File: config.mk
export PLATFORM = asap7
export DESIGN_NAME = mux_pipe_n
export DESIGN_NICKNAME = d
export VERILOG_FILES = /design/src/rtl/mux_pipe_n.sv
export SDC_FILE = /design/constraint.sdc
export NUM_CORES = 1
export LEC_CHECK = 0
export CORE_MARGIN = 0.5
export CORE_UTILIZATION = 25
export CORNER = BC
export CTS_CLUSTER_DIAMETER = 25
export DETAILED_ROUTE_END_ITERATION = 8
export DONT_BUFFER_PORTS = 1
export PLACE_DENSITY = 0.45
export SLEW_MARGIN = 15
export SYNTH_ARGS = -nofsm -noshare
export SYNTH_HDL_FRONTEND = slang
export SYNTH_SLANG_ARGS = --single-unit
File: constraint.sdc
# times in ps, capacitances in fF
create_clock -name clk -period 201 [get_ports clk]
set_input_delay 20.1 -clock clk [delete_from_list [all_inputs] [get_ports clk]]
set_output_delay 20.1 -clock clk [all_outputs]
set_load 10 [all_outputs]
File: src/rtl/mux_pipe_n.sv
// N:1 datapath select feeding a two-entry skid-buffered output register stage.
// Optional MUX_HOLD_LAST_EN: out-of-range selects return the last in-range word instead of zero.
module mux_pipe_n #(
    parameter int WIDTH  = 32,
    parameter int NUM_IN = 4,
    parameter int SEL_W  = 2
) (
    input  logic                    clk,
    input  logic                    rst,
    input  logic [NUM_IN*WIDTH-1:0] in_data,
    input  logic [SEL_W-1:0]        in_sel,
    input  logic                    in_valid,
    output logic                    in_ready,
    output logic [WIDTH-1:0]        out_data,
    output logic [SEL_W-1:0]        out_sel,
    output logic                    out_err,
    output logic                    out_valid,
    input  logic                    out_ready
);

    typedef enum logic [1:0] {
        EMPTY = 2'd0,
        ONE   = 2'd1,
        FULL  = 2'd2
    } state_t;

    // One extra bit so NUM_IN == 2**SEL_W is still representable.
    localparam logic [SEL_W:0] NUM_IN_W = (SEL_W+1)'(NUM_IN);

    state_t             r_state;
    state_t             w_next;
    logic [WIDTH-1:0]   r_mainData;
    logic [SEL_W-1:0]   r_mainSel;
    logic               r_mainErr;
    logic [WIDTH-1:0]   r_skidData;
    logic [SEL_W-1:0]   r_skidSel;
    logic               r_skidErr;

    logic               w_accept;
    logic               w_drain;
    logic               w_inRange;
    logic [WIDTH-1:0]   w_selData;
    logic [WIDTH-1:0]   w_newData;
    logic               w_loadMainNew;
    logic               w_loadMainSkid;
    logic               w_loadSkid;

    assign in_ready  = (r_state != FULL);
    assign out_valid = (r_state != EMPTY);
    assign out_data  = r_mainData;
    assign out_sel   = r_mainSel;
    assign out_err   = r_mainErr;

    assign w_accept  = in_valid & in_ready;
    assign w_drain   = out_valid & out_ready;
    assign w_inRange = ({1'b0, in_sel} < NUM_IN_W);

    always_comb begin
        w_selData = '0;
        for (int k = 0; k < NUM_IN; k++) begin
            if (in_sel == SEL_W'(k)) begin
                w_selData = in_data[k*WIDTH +: WIDTH];
            end
        end
    end

`ifdef MUX_HOLD_LAST_EN
    logic [WIDTH-1:0] r_holdLast;

    always_ff @(posedge clk) begin
        if (rst) begin
            r_holdLast <= '0;
        end else if (w_accept && w_inRange) begin
            r_holdLast <= w_selData;
        end
    end

    assign w_newData = w_inRange ? w_selData : r_holdLast;
`else
    assign w_newData = w_inRange ? w_selData : '0;
`endif

    always_ff @(posedge clk) begin
        if (rst) begin
            r_state <= EMPTY;
        end else begin
            r_state <= w_next;
        end
    end

    always_comb begin
        w_next         = r_state;
        w_loadMainNew  = 1'b0;
        w_loadMainSkid = 1'b0;
        w_loadSkid     = 1'b0;
        case (r_state)
            EMPTY: begin
                if (w_accept) begin
                    w_next        = ONE;
                    w_loadMainNew = 1'b1;
                end
            end
            ONE: begin
                if (w_accept && w_drain) begin
                    w_loadMainNew = 1'b1;
                end else if (w_accept) begin
                    w_next     = FULL;
                    w_loadSkid = 1'b1;
                end else if (w_drain) begin
                    w_next = EMPTY;
                end
            end
            FULL: begin
                if (w_drain) begin
                    w_next         = ONE;
                    w_loadMainSkid = 1'b1;
                end
            end
            default: w_next = EMPTY;
        endcase
    end

    // Main always presents the oldest word; skid only ever holds the one behind it.
    always_ff @(posedge clk) begin
        if (rst) begin
            r_mainData <= '0;
            r_mainSel  <= '0;
            r_mainErr  <= 1'b0;
            r_skidData <= '0;
            r_skidSel  <= '0;
            r_skidErr  <= 1'b0;
        end else begin
            if (w_loadMainNew) begin
                r_mainData <= w_newData;
                r_mainSel  <= in_sel;
                r_mainErr  <= ~w_inRange;
            end else if (w_loadMainSkid) begin
                r_mainData <= r_skidData;
                r_mainSel  <= r_skidSel;
                r_mainErr  <= r_skidErr;
            end
            if (w_loadSkid) begin
                r_skidData <= w_newData;
                r_skidSel  <= in_sel;
                r_skidErr  <= ~w_inRange;
            end
        end
    end

endmodule

==> results of run 1 <==
==> cell usage after synthesis (all sizes together) <==
cell    instances  share of area [%]
AOI221          2               0.64
OR3             4               0.55
NAND2          41                5.7
TIELO           1              0.068
NOR2           35                4.8
OA211          35                6.4
DFFHQN         70                 32
AND3            1               0.14
AND4           31                5.0
AND2            1               0.14
OA21            5               0.80
BUF            53                8.6
AO21           97                 13
OAI22          62                 14
AOI21           1               0.18
AOI211          1               0.27
OR2             2               0.27
INV           103                7.1
==> layer usage <==
metal / wire length (um) / part of all wire (%) / vias up / track usage (%)
M1: - / - / 1976 / -
M2: 592 / 38 / 2623 / 14.0
M3: 774 / 49 / 273 / 13.5
M4: 154 / 9.8 / 85 / 3.10
M5: 48 / 3.1 / 0 / 1.42
M6: 0 / 0 / 0 / 0
M7: 0 / 0 / - / 0
==> cell families after synthesis <==
logic type / synth area share, %
AOI/OAI and AO/OA: 35.7
buffers and inverters: 15.7
DFF: 31.9
other: 0.0685
and+or+nand+nor: 16.5
==> cell type report <==
class / count / area, um2
clock inverter: 2 / 0.175
tie: 1 / 0.0437
multi-input combinational: 318 / 33.4
fill: 1174 / 182
timing repair buffer: 104 / 8.03
tap: 118 / 3.44
clock buffer: 14 / 2.22
inverter: 103 / 4.52
sequential: 70 / 20.4
==> what timing repair did <==
| action | CTS | global route |
|---|---|---|
| endpoints found under the setup margin | 0 | 1 |
| hold endpoints to repair | 69 | 3 |
| hold buffers | 83 | 2 |
| resized for setup | 0 | 1 |
| setup buffers | 0 | 1 |
==> power by group through the flow <==
stage	Clock (mW)	Sequential (mW)	Combinational (mW)
6_report	0.498	0.594	0.394
5_1_grt	0.517	0.595	0.412
4_1_cts	0.504	0.594	0.395
3_5_place_dp	0	0.613	0.341
3_3_place_gp	0	0.613	0.340
2_1_floorplan	0	0.610	0.361
==> sequential cells by signal (all words and copies together) (netlist names) <==
name	count
r_skidData	32
r_skidSel	2
out_sel	2
r_state	2
out_data	32
==> metrics by stage <==
step | setup WS, ps | power [mW] | cells | hold WS, ps | cell area [um2]
after global placement | 32.0 | 0.953 | 628 | 17.0 | 63.6
final | 11.3 | 1.49 | 730 | 1.08 | 72.2
after global routing | 2.93 | 1.52 | 730 | 0.0796 | 72.2
after CTS | 0.555 | 1.49 | 727 | 0.0384 | 72.0
after floorplan | 30.2 | 0.971 | 545 | 34.0 | 63.9
after detailed placement | 31.8 | 0.954 | 628 | 16.8 | 63.6
==> worst register-to-register path: stages, from the launching register on <==
cell and delay (ps):
DFFHQNx2 43, BUFx3 17, NAND2x1 9, OR3x1 30
OR2x2 23, BUFx3 26, OAI22x1 20
==> worst min path at each step <==
stage | endpoint | startpoint
2_1_floorplan | r_skidData[31] | r_skidData[31]
3_3_place_gp | out_sel[1] | rst
3_5_place_dp | out_sel[1] | rst
4_1_cts | out_data[0] | in_data[32]
5_1_grt | out_data[3] | in_data[35]
6_report | out_data[20] | in_data[84]
==> impl_summary.txt, run 1 <==
----------------------------------------------------
[Power]
  Combinational share of power ... 26.5%
  Max VDD drop ... approximately 5.8 mV
  Leakage power ... just under 40 nW
  Switching power total ... 0.463 mW
  Power per cell area ... 20600 mW/mm2
  Power share of the sequential group ... 40.0%
  Internal Dissipation ... roughly 1.0 mW
  Switching share of power ... 31.1%
  Part of the power in the clock network ... between 30% and 40%

[STA]
  Pins Over Slew Limit ... 0
  Post-Route Setup TNS ... 0 ps
  Final cycle utilization of the critical path ... 94.4%
  Worst relative slew slack ... 45.4%
  Final-report hold violation count ... 0
  Minimum clock period ... 190 ps
  Worst Max-Slew Pin Slew ... 175 ps
  Worst clock skew ... 2.70 ps
  Number of failing setup endpoints in the final timing report ... 0
  Unrepaired setup endpoints after global routing ... false
  Timing-limited maximum frequency ... 5270 MHz

[Worst hold path]
  Worst hold-check path type ... input pin to register
  Depth of the worst hold-timing path ... 4

[Worst setup path]
  Source of the worst register-to-register timing path ... r_state[1]
  Data required time at the worst endpoint ... roughly 180 ps
  Cells along the critical path ... BUFx3 -> NAND2x1 -> BUFx3
  Cell mode on critical path ... BUFx3
  Delay of the slowest cell on the worst path ... roughly 47 ps
  Worst reg-to-reg setup slack ... 21 ps
  Arrival time of data at the critical path endpoint ... 170 ps
  Cell class contributing the biggest share of worst-path delay ... buffers and inverters
  Total number of cells along the worst setup path ... 3
  Cell at the slowest stage of the critical path ... DFFHQNx1
  FF-to-FF End ... r_skidData[21]
  CP Launch Type ... register
  Sum of buffers and inverters on the critical path ... 2
  Depth of the worst register-to-register path ... 6
  Capturing element type of the critical path ... output port
  Critical path endpoint ... in_ready
  Critical path class ... register to output port
  Worst-path fanout max ... 17
  Setup crit start ... r_state[0]

[Drt]
  Mean routed wirelength per cell ... about 2.2 um
  DRC violation total after the first TritonRoute iteration ... 93
  Via total after detailed routing ... 4957
  First-pass DRT Iterations ... 4
  Detailed-route DRC error count ... 0
  Detailed-route wire length ... 1570 um
  Via count normalized by instance count ... between 6 and 7
  Final antenna-violating net count ... 0

[Run]
  Max-capacitance violation count ... 0

[Logic synthesis]
  Share of synthesized area occupied by flip-flops and latches ... 31.9%
  Average cell area after synthesis ... around 0.12 um2
  Cell area after synthesis ... roughly 64 um2
  Number of instances in the synthesized netlist ... 545
  Number of distinct library cells after synthesis ... 23
  Synthesis-stage register bit count ... 70
  Syn_nets ... 679
  Synth Warn # ... 1

[Place]
  DP Wirelength ... roughly 1100 um
  Number of buffers added on ports ... 0
  Routability-driven placement congestion ratio ... 0.557

[GRT]
  Remaining global-route overflow ... 0
  Via count of the first global-routing pass ... 4886
  Global-route wire length before repair ... approximately 2400 um
  Largest net degree at the start of global routing ... 131
  GR Util All Layers ... around 6.6%

[Floorplan]
  I/O pin count ... 171
  Core box area ... 254 um2
  DIE WIDTH ... 17.0 um
  Row count ... 59
  Die Height ... between 15 and 20 um
  Overall die area ... ~290 um2
  Starting Density ... between 20% and 30%

[Clock tree]
  Skew-Pair Late Insertion Delay ... 47 ps
  H-Tree Level Count ... 3
  Number of buffers on the longest clock path ... 2
  TritonCTS buffer count ... 9
  Clock slew at the register clock pins of the worst setup and hold paths ... 17 ps
  Clock root buffer ... BUFx4
  CTS tree ... built
  Sink count of the clock tree ... 70

[Finish]
  Final core occ ... between 20 and 30%
  Most used cells in the layout excluding fill and tap cells ... INVx1 (102), AO21x1 (97), BUFx2 (86), DFFHQNx1 (69), OAI22x1 (62)
  Ant diodes ... 0
  Fraction of final layout cells sized beyond drive strength 1 ... a little over a quarter
  Area Overhead vs Synth ... 13.1%
  Final nets ... 741
  Most common library cell in the layout ignoring fill and taps ... INVx1

[Outcome]
  Result of the run ... complete, no violations

----------------------------------------------------
Note: power is estimated with default switching activity, not from simulation.
==> run 2: changes to the inputs <==
Settings changed: CORE_UTILIZATION 25 to 64, PLACE_DENSITY 0.45 to 0.86.
==> run 2 against run 1 <==
  * The run now ends with hold timing unresolved
  * Via count grew 6.4%
  * First-iteration DRC count rose by 41%
  * Hold slack got worse by 1.2 ps
  * Core utilization is 47 points higher
  * Clock power fell by 10%
  * Design area up 0.24%
  * Die area fell by 58%
  * Total power fell by 2.8%
  * Sequential share of layout area fell by 0.068 points
  * Sequential power hardly changed
  * Register-to-register slack worse by 9 ps
  * Critical endpoint unchanged
==> impl_summary.txt, run 2 (synthesis results as in run 1) <==
----------------------------------------------------
[Drt]
  Final antenna-violating net count ... 0 (unchanged)
  Mean routed wirelength per cell ... 2.07 um (was 2.15 um)
  Detailed-route wire length ... 1460 um (was 1570 um)
  DRC violation total after the first TritonRoute iteration ... 131 (was 93)
  Detailed-route DRC error count ... 0 (unchanged)
  Via count normalized by instance count ... 7.48 (was 6.79)
  First-pass DRT Iterations ... 4 (unchanged)
  Via total after detailed routing ... 5274 (was 4957)

[STA]
  Minimum clock period ... 198 ps (was 190 ps)
  Worst clock skew ... 3.43 ps (was 2.70 ps)
  Worst relative slew slack ... 52.3% (was 45.4%)
  Final cycle utilization of the critical path ... 98.5% (was 94.4%)
  Worst Max-Slew Pin Slew ... 153 ps (was 175 ps)
  Minimum hold slack ... -0.132 ps (was 1.08 ps)
  Number of failing setup endpoints in the final timing report ... 0 (unchanged)
  Pins Over Slew Limit ... 0 (unchanged)
  Final setup margin ... 2.98 ps (was 11.3 ps)
  Final-report hold violation count ... 1 (was 0)
  Timing-limited maximum frequency ... 5050 MHz (was 5270 MHz)

[GRT]
  GR Util All Layers ... 14.0% (was 6.59%)
  Via count of the first global-routing pass ... 5114 (was 4886)
  Remaining global-route overflow ... 0 (unchanged)
  Largest net degree at the start of global routing ... 129 (was 131)
  Global-route wire length before repair ... 2250 um (was 2360 um)

[Finish]
  Final core occ ... 75.0% (was 28.5%)
  Final design area excluding fillers ... 72.4 um2 (was 72.2 um2)
  Fraction of final layout cells sized beyond drive strength 1 ... 29.7% (was 27.1%)
  Final nets ... 762 (was 741)
  Ant diodes ... 0 (unchanged)
  Count of filler cells inserted in the layout ... 423 (was 1174)
  Area Overhead vs Synth ... 13.3% (was 13.1%)
  Most used cells in the layout excluding fill and tap cells ... BUFx2 (115), INVx1 (101), AO21x1 (97), DFFHQNx1 (69), OAI22x1 (62) (was INVx1 (102), AO21x1 (97), BUFx2 (86), DFFHQNx1 (69), OAI22x1 (62))
  Most common library cell in the layout ignoring fill and taps ... BUFx2 (was INVx1)

[Worst setup path]
  Cells along the critical path ... INVx3 -> BUFx6f -> NAND2x1 -> BUFx4f (was BUFx3 -> NAND2x1 -> BUFx3)
  Worst reg-to-reg setup slack ... 11 ps (was 21 ps)
  Critical path class ... register to output port (unchanged)
  Total number of cells along the worst setup path ... 4 (was 3)
  Capturing element type of the critical path ... output port (unchanged)
  Cell at the slowest stage of the critical path ... DFFHQNx2 (was DFFHQNx1)
  FF-to-FF End ... out_data[5] (was r_skidData[21])
  Worst-path fanout max ... 12 (was 17)
  Sum of buffers and inverters on the critical path ... 3 (was 2)
  Depth of the worst register-to-register path ... 4 (was 6)
  Data required time at the worst endpoint ... 181 ps (about the same)
  Source of the worst register-to-register timing path ... r_state[1] (unchanged)
  Arrival time of data at the critical path endpoint ... 178 ps (was 170 ps)
  CP Launch Type ... register (unchanged)
  Delay of the slowest cell on the worst path ... 55 ps (was 47 ps)
  Cell class contributing the biggest share of worst-path delay ... buffers and inverters (unchanged)

[Floorplan]
  Row count ... 36 (was 59)
  DIE WIDTH ... 11.0 um (was 17.0 um)
  I/O pin count ... 171 (unchanged)
  Core box area ... 96.6 um2 (was 254 um2)
  Starting Density ... 66.2% (was 25.2%)
  Die Height ... 11.0 um (was 17.0 um)
  Overall die area ... 121 um2 (was 289 um2)

[Clock tree]
  Number of buffers on the longest clock path ... 2 (unchanged)
  H-Tree Level Count ... 3 (unchanged)
  CTS tree ... built (unchanged)
  Sink count of the clock tree ... 70 (unchanged)
  Clock root buffer ... BUFx2 (was BUFx4)
  Clock slew at the register clock pins of the worst setup and hold paths ... 28 ps (was 17 ps)
  Skew-Pair Late Insertion Delay ... 47 ps (about the same)
  TritonCTS buffer count ... 9 (unchanged)

[Worst hold path]
  Depth of the worst hold-timing path ... 4 (unchanged)
  Hold-critical path endpoint ... out_data[24] (was out_data[20])
  Origin of the worst min-delay path ... in_data[24] (was in_data[84])
  Worst hold-check path type ... input pin to register (unchanged)

[Power]
  Power per cell area ... 19900 mW/mm2 (was 20600 mW/mm2)
  Leakage power ... 40.2 nW (was 39.1 nW)
  Max VDD drop ... 5.81 mV (was 5.84 mV)
  Tot Pwr ... 1.44 mW (was 1.49 mW)

[Place]
  DP Wirelength ... 874 um (was 1060 um)
  Number of buffers added on ports ... 0 (unchanged)
  Placed standard-cell area ... 62.4 um2 (was 63.6 um2)
  Dpl ws ... 19.6 ps (was 31.8 ps)
  Routability-driven placement congestion ratio ... 0.549 (was 0.557)

[Outcome]
  Result of the run ... finished, violations left (was complete, no violations)
  Failing checks ... hold timing

[Run]
  Max-capacitance violation count ... 0 (unchanged)

----------------------------------------------------
-- run 2: cell types whose count changed in the layout (fill, tap and decap cells not counted), sizes merged --
cell  previous run  this run
BUF            118       139
-- run 2: metal layers --
layer	share of wire [%]	wire length (um)	global-route usage [%]
M2	31	455	29.7
M3	52	751	29.5
M4	12	181	5.17
M5	4.8	70	3.80
M6	0	0	0
M7	0	0	0
-- run 2: worst max-delay path by stage --
stage,start,endpoint,slack [ps]
final,r_state[1],in_ready,3
after detailed placement,r_state[1],out_data[11],20
after global routing,r_state[1],in_ready,-2
after CTS,r_state[1],in_ready,0.6
after floorplan,r_state[1],r_skidData[0],30
after global placement,r_state[1],out_data[9],24
-- run 2: area by class of cell --
| cell class | count | area (um2) | share of cell area (%) |
|---|---|---|---|
| flip-flops and latches | 70 | 20.4 | 28.2 |
| multi-input cells | 318 | 33.4 | 46.1 |
| repair buffers | 125 | 9.83 | 13.6 |
| inverters | 103 | 4.55 | 6.28 |
| clock inverters | 2 | 0.175 | 0.242 |
| clock buffers | 14 | 1.91 | 2.64 |
| well taps | 72 | 2.10 | 2.90 |
| tie cells | 1 | 0.0437 | 0.0604 |
-- run 2: tightest hold or removal path, stage by stage --
cell     delay, ps
INVx1            3
OA211x2         17
AO21x1          14
OAI22x1          7
-- run 2: timing repair --
item                                   CTS  global route
setup buffers                            0             1
gates resized for setup                  2             2
setup endpoints to repair                1             1
cloned                                   0             0
endpoints found under the hold margin   70            29
hold buffers                            79            27
-- run 2: metrics by stage --
stage          instances  TNS, ps
2_1_floorplan        545        0
3_3_place_gp         582        0
3_5_place_dp         582        0
4_1_cts              677        0
5_1_grt              705    -2.06
6_report             705        0
-- run 2: where the power goes --
part           total, mW  internal, mW  switching [mW]
combinational      0.405         0.162           0.243
clock              0.446         0.245           0.200
sequential         0.594         0.571          0.0233
==> run 3: changes to the inputs <==
Settings changed: GPL_ROUTABILITY_DRIVEN from default to 1, REMOVE_ABC_BUFFERS from default to 1.
==> run 3 against run 2 <==
  * Total power decreased by 4.6%
  * The run now ends clean
  * Critical path type is now register to register
  * Flip-flop and latch count unchanged
  * Wire length decreased by 9.8%
  * Via count decreased by 3.7%
  * Core utilization decreased by 2.4 points
  * Critical path depth increased by 2
  * Die area unchanged
  * Hold slack improved by 1.0 ps
  * Design area decreased by 3.2%
  * Global-route usage decreased by 1.1 points
  * Largest cell class unchanged
  * Largest power group unchanged
  * Sequential share of layout area increased by 0.94 points
==> impl_summary.txt, run 3 (synthesis results as in run 1) <==
----------------------------------------------------
[Outcome]
  Result of the run ... complete, no violations (was finished, violations left)

[GRT]
  Via count of the first global-routing pass ... 4982 (was 5114)
  Global-route wire length before repair ... 2090 um (was 2250 um)
  Largest net degree at the start of global routing ... 131 (was 129)
  GR Util All Layers ... 13.0% (was 14.0%)
  Remaining global-route overflow ... 0 (unchanged)

[Worst setup path]
  Source of the worst register-to-register timing path ... r_state[1] (unchanged)
  Data required time at the worst endpoint ... 233 ps (was 181 ps)
  Depth of the worst register-to-register path ... 6 (was 4)
  Worst-path fanout max ... 21 (was 12)
  FF-to-FF End ... r_skidData[15] (was out_data[5])
  Arrival time of data at the critical path endpoint ... 232 ps (was 178 ps)
  Worst reg-to-reg setup slack ... 1 ps (was 11 ps)
  CP Launch Type ... register (unchanged)
  Critical path class ... register to register (was register to output port)
  Capturing element type of the critical path ... register (was output port)

[Finish]
  Most common library cell in the layout ignoring fill and taps ... INVx1 (was BUFx2)
  Area Overhead vs Synth ... 9.68% (was 13.3%)
  Ant diodes ... 0 (unchanged)
  Most used cells in the layout excluding fill and tap cells ... INVx1 (101), AO21x1 (97), BUFx2 (90), DFFHQNx1 (69), OAI22x1 (62) (was BUFx2 (115), INVx1 (101), AO21x1 (97), DFFHQNx1 (69), OAI22x1 (62))
  Fraction of final layout cells sized beyond drive strength 1 ... 26.4% (was 29.7%)
  Number of cells in the finished layout apart from fillers ... 677 (was 705)
  Final nets ... 735 (was 762)
  Final design area excluding fillers ... 70.1 um2 (was 72.4 um2)

[STA]
  Final cycle utilization of the critical path ... 99.5% (was 98.5%)
  Worst relative slew slack ... 66.5% (was 52.3%)
  Pins Over Slew Limit ... 0 (unchanged)
  Post-Route Setup TNS ... 0 ps (unchanged)
  Number of failing setup endpoints in the final timing report ... 0 (unchanged)
  Final-report hold violation count ... 0 (was 1)
  Unrepaired setup endpoints after global routing ... false
  Timing-limited maximum frequency ... 5000 MHz (was 5050 MHz)
  Minimum clock period ... 200 ps (was 198 ps)
  Worst clock skew ... 4.47 ps (was 3.43 ps)
  Worst Max-Slew Pin Slew ... 107 ps (was 153 ps)

[Floorplan]
  Starting Density ... 66.2% (unchanged)
  DIE WIDTH ... 11.0 um (unchanged)
  Overall die area ... 121 um2 (unchanged)
  Die Height ... 11.0 um (unchanged)
  Core box area ... 96.6 um2 (unchanged)
  Row count ... 36 (unchanged)
  I/O pin count ... 171 (unchanged)

[Power]
  Power share of the sequential group ... 43.0% (was 41.1%)
  Internal Dissipation ... 0.933 mW (was 0.977 mW)
  Switching share of power ... 32.3% (about the same)
  Switching power total ... 0.445 mW (was 0.467 mW)
  Max VDD drop ... 9.07 mV (was 5.81 mV)
  Combinational share of power ... 28.0% (about the same)
  Leakage power ... 38.5 nW (was 40.2 nW)
  Part of the power in the clock network ... 29.0% (was 30.9%)
  Power per cell area ... 19700 mW/mm2 (was 19900 mW/mm2)

[Drt]
  DRC violation total after the first TritonRoute iteration ... 109 (was 131)
  Detailed-route wire length ... 1310 um (was 1460 um)
  M2 Wirelength ... 457 um (was 455 um)
  Routed length on M3 ... 642 um (was 751 um)
  Via count normalized by instance count ... 7.50 (was 7.48)
  Mean routed wirelength per cell ... 1.94 um (was 2.07 um)
  Via total after detailed routing ... 5080 (was 5274)
  Final antenna-violating net count ... 0 (unchanged)
  Wire length on M4 ... 158 um (was 181 um)
  Detailed-route DRC error count ... 0 (unchanged)
  Uppermost signal routing layer after detailed routing ... M5 (unchanged)
  First-pass DRT Iterations ... 4 (unchanged)

[Clock tree]
  Number of buffers on the longest clock path ... 2 (unchanged)
  Clock root buffer ... BUFx2 (unchanged)
  Clock slew at the register clock pins of the worst setup and hold paths ... 26 ps (was 28 ps)
  H-Tree Level Count ... 3 (unchanged)
  TritonCTS buffer count ... 9 (unchanged)
  Sink count of the clock tree ... 70 (unchanged)
  Skew-Pair Late Insertion Delay ... 46 ps (was 47 ps)
  CTS tree ... built (unchanged)

[Worst hold path]
  Depth of the worst hold-timing path ... 3 (was 4)
  Origin of the worst min-delay path ... out_ready (was in_data[24])
  Hold-critical path endpoint ... out_data[2] (was out_data[24])
  Worst hold-check path type ... input pin to register (unchanged)

[Place]
  DP Wirelength ... 835 um (was 874 um)
  Number of placed cells counting well taps ... 580 (was 582)
  Routability-driven placement congestion ratio ... 0.542 (was 0.549)
  Number of buffers added on ports ... 0 (unchanged)
  Placed standard-cell area ... 62.1 um2 (was 62.4 um2)

[Run]
  Max-capacitance violation count ... 0 (unchanged)

----------------------------------------------------
-- run 3: cell count changes in the layout (fill, tap and decap cells not counted) --
cell / delta
BUFx4f: -1
BUFx12: -1
INVx3: -1
INVx5: -1
INVx2: +1
BUFx3: +1
BUFx6f: -1
BUFx2: -25
-- run 3: power by group through the flow --
stage	sequential [mW]	combinational, mW	clock (mW)
final	0.593	0.386	0.400
after global routing	0.595	0.399	0.415
after CTS	0.593	0.373	0.399
after detailed placement	0.613	0.331	0
after global placement	0.612	0.328	0
after floorplan	0.616	0.300	0
-- run 3: worst max-delay path, stage by stage, from the launching register on --
cell and delay [ps]:
DFFHQNx2 49, BUFx6f 15, NAND2x1 8, OR3x1 39, OR2x2 28, BUFx6f 19
OAI22x1 16
-- run 3: repair_timing --
action,CTS,global route
setup buffers,0,2
endpoints found under the hold margin,70,16
resized for setup,4,2
endpoints found under the setup margin,1,1
hold buffers,64,16
-- run 3: final cells by class --
cell class / instances / area (um2)
tie: 1 / 0.0437
inverter: 103 / 4.53
tap: 72 / 2.10
sequential: 70 / 20.4
fill: 479 / 26.5
timing repair buffer: 98 / 7.76
clock buffer: 14 / 1.75
multi-input combinational: 318 / 33.4
clock inverter: 1 / 0.0729
-- run 3: worst max path at each step --
stage | end | slack (ps) | start | cells past startpoint
floorplan | out_data[0] | -91 | r_state[0] | 3
global placement | r_skidData[30] | 25 | r_state[1] | 5
detailed placement | r_skidData[30] | 22 | r_state[1] | 5
CTS | in_ready | 0.09 | r_state[1] | 4
global route | r_skidData[15] | 0.4 | r_state[1] | 6
finish | r_skidData[15] | 1 | r_state[1] | 6
-- run 3: stage by stage --
stage                     hold WS, ps  total power, mW  worst slack (ps)  utilization (%)
after detailed placement         15.9            0.944              22.2             64.3
after global placement           15.9            0.941              25.0             64.3
after global routing           0.0477             1.41             0.443             72.6
after floorplan                  14.8            0.916             -90.9                -
after CTS                      0.0640             1.36            0.0899             71.1
final                           0.904             1.38             0.955             72.6
-- run 3: per-layer routing --
metal / GRT usage, % / up-vias
M1: - / 1963
M2: 28.6 / 2617
M3: 26.0 / 396
M4: 4.40 / 104
M5: 4.39 / 0
M6: 0 / 0
M7: 0 / -
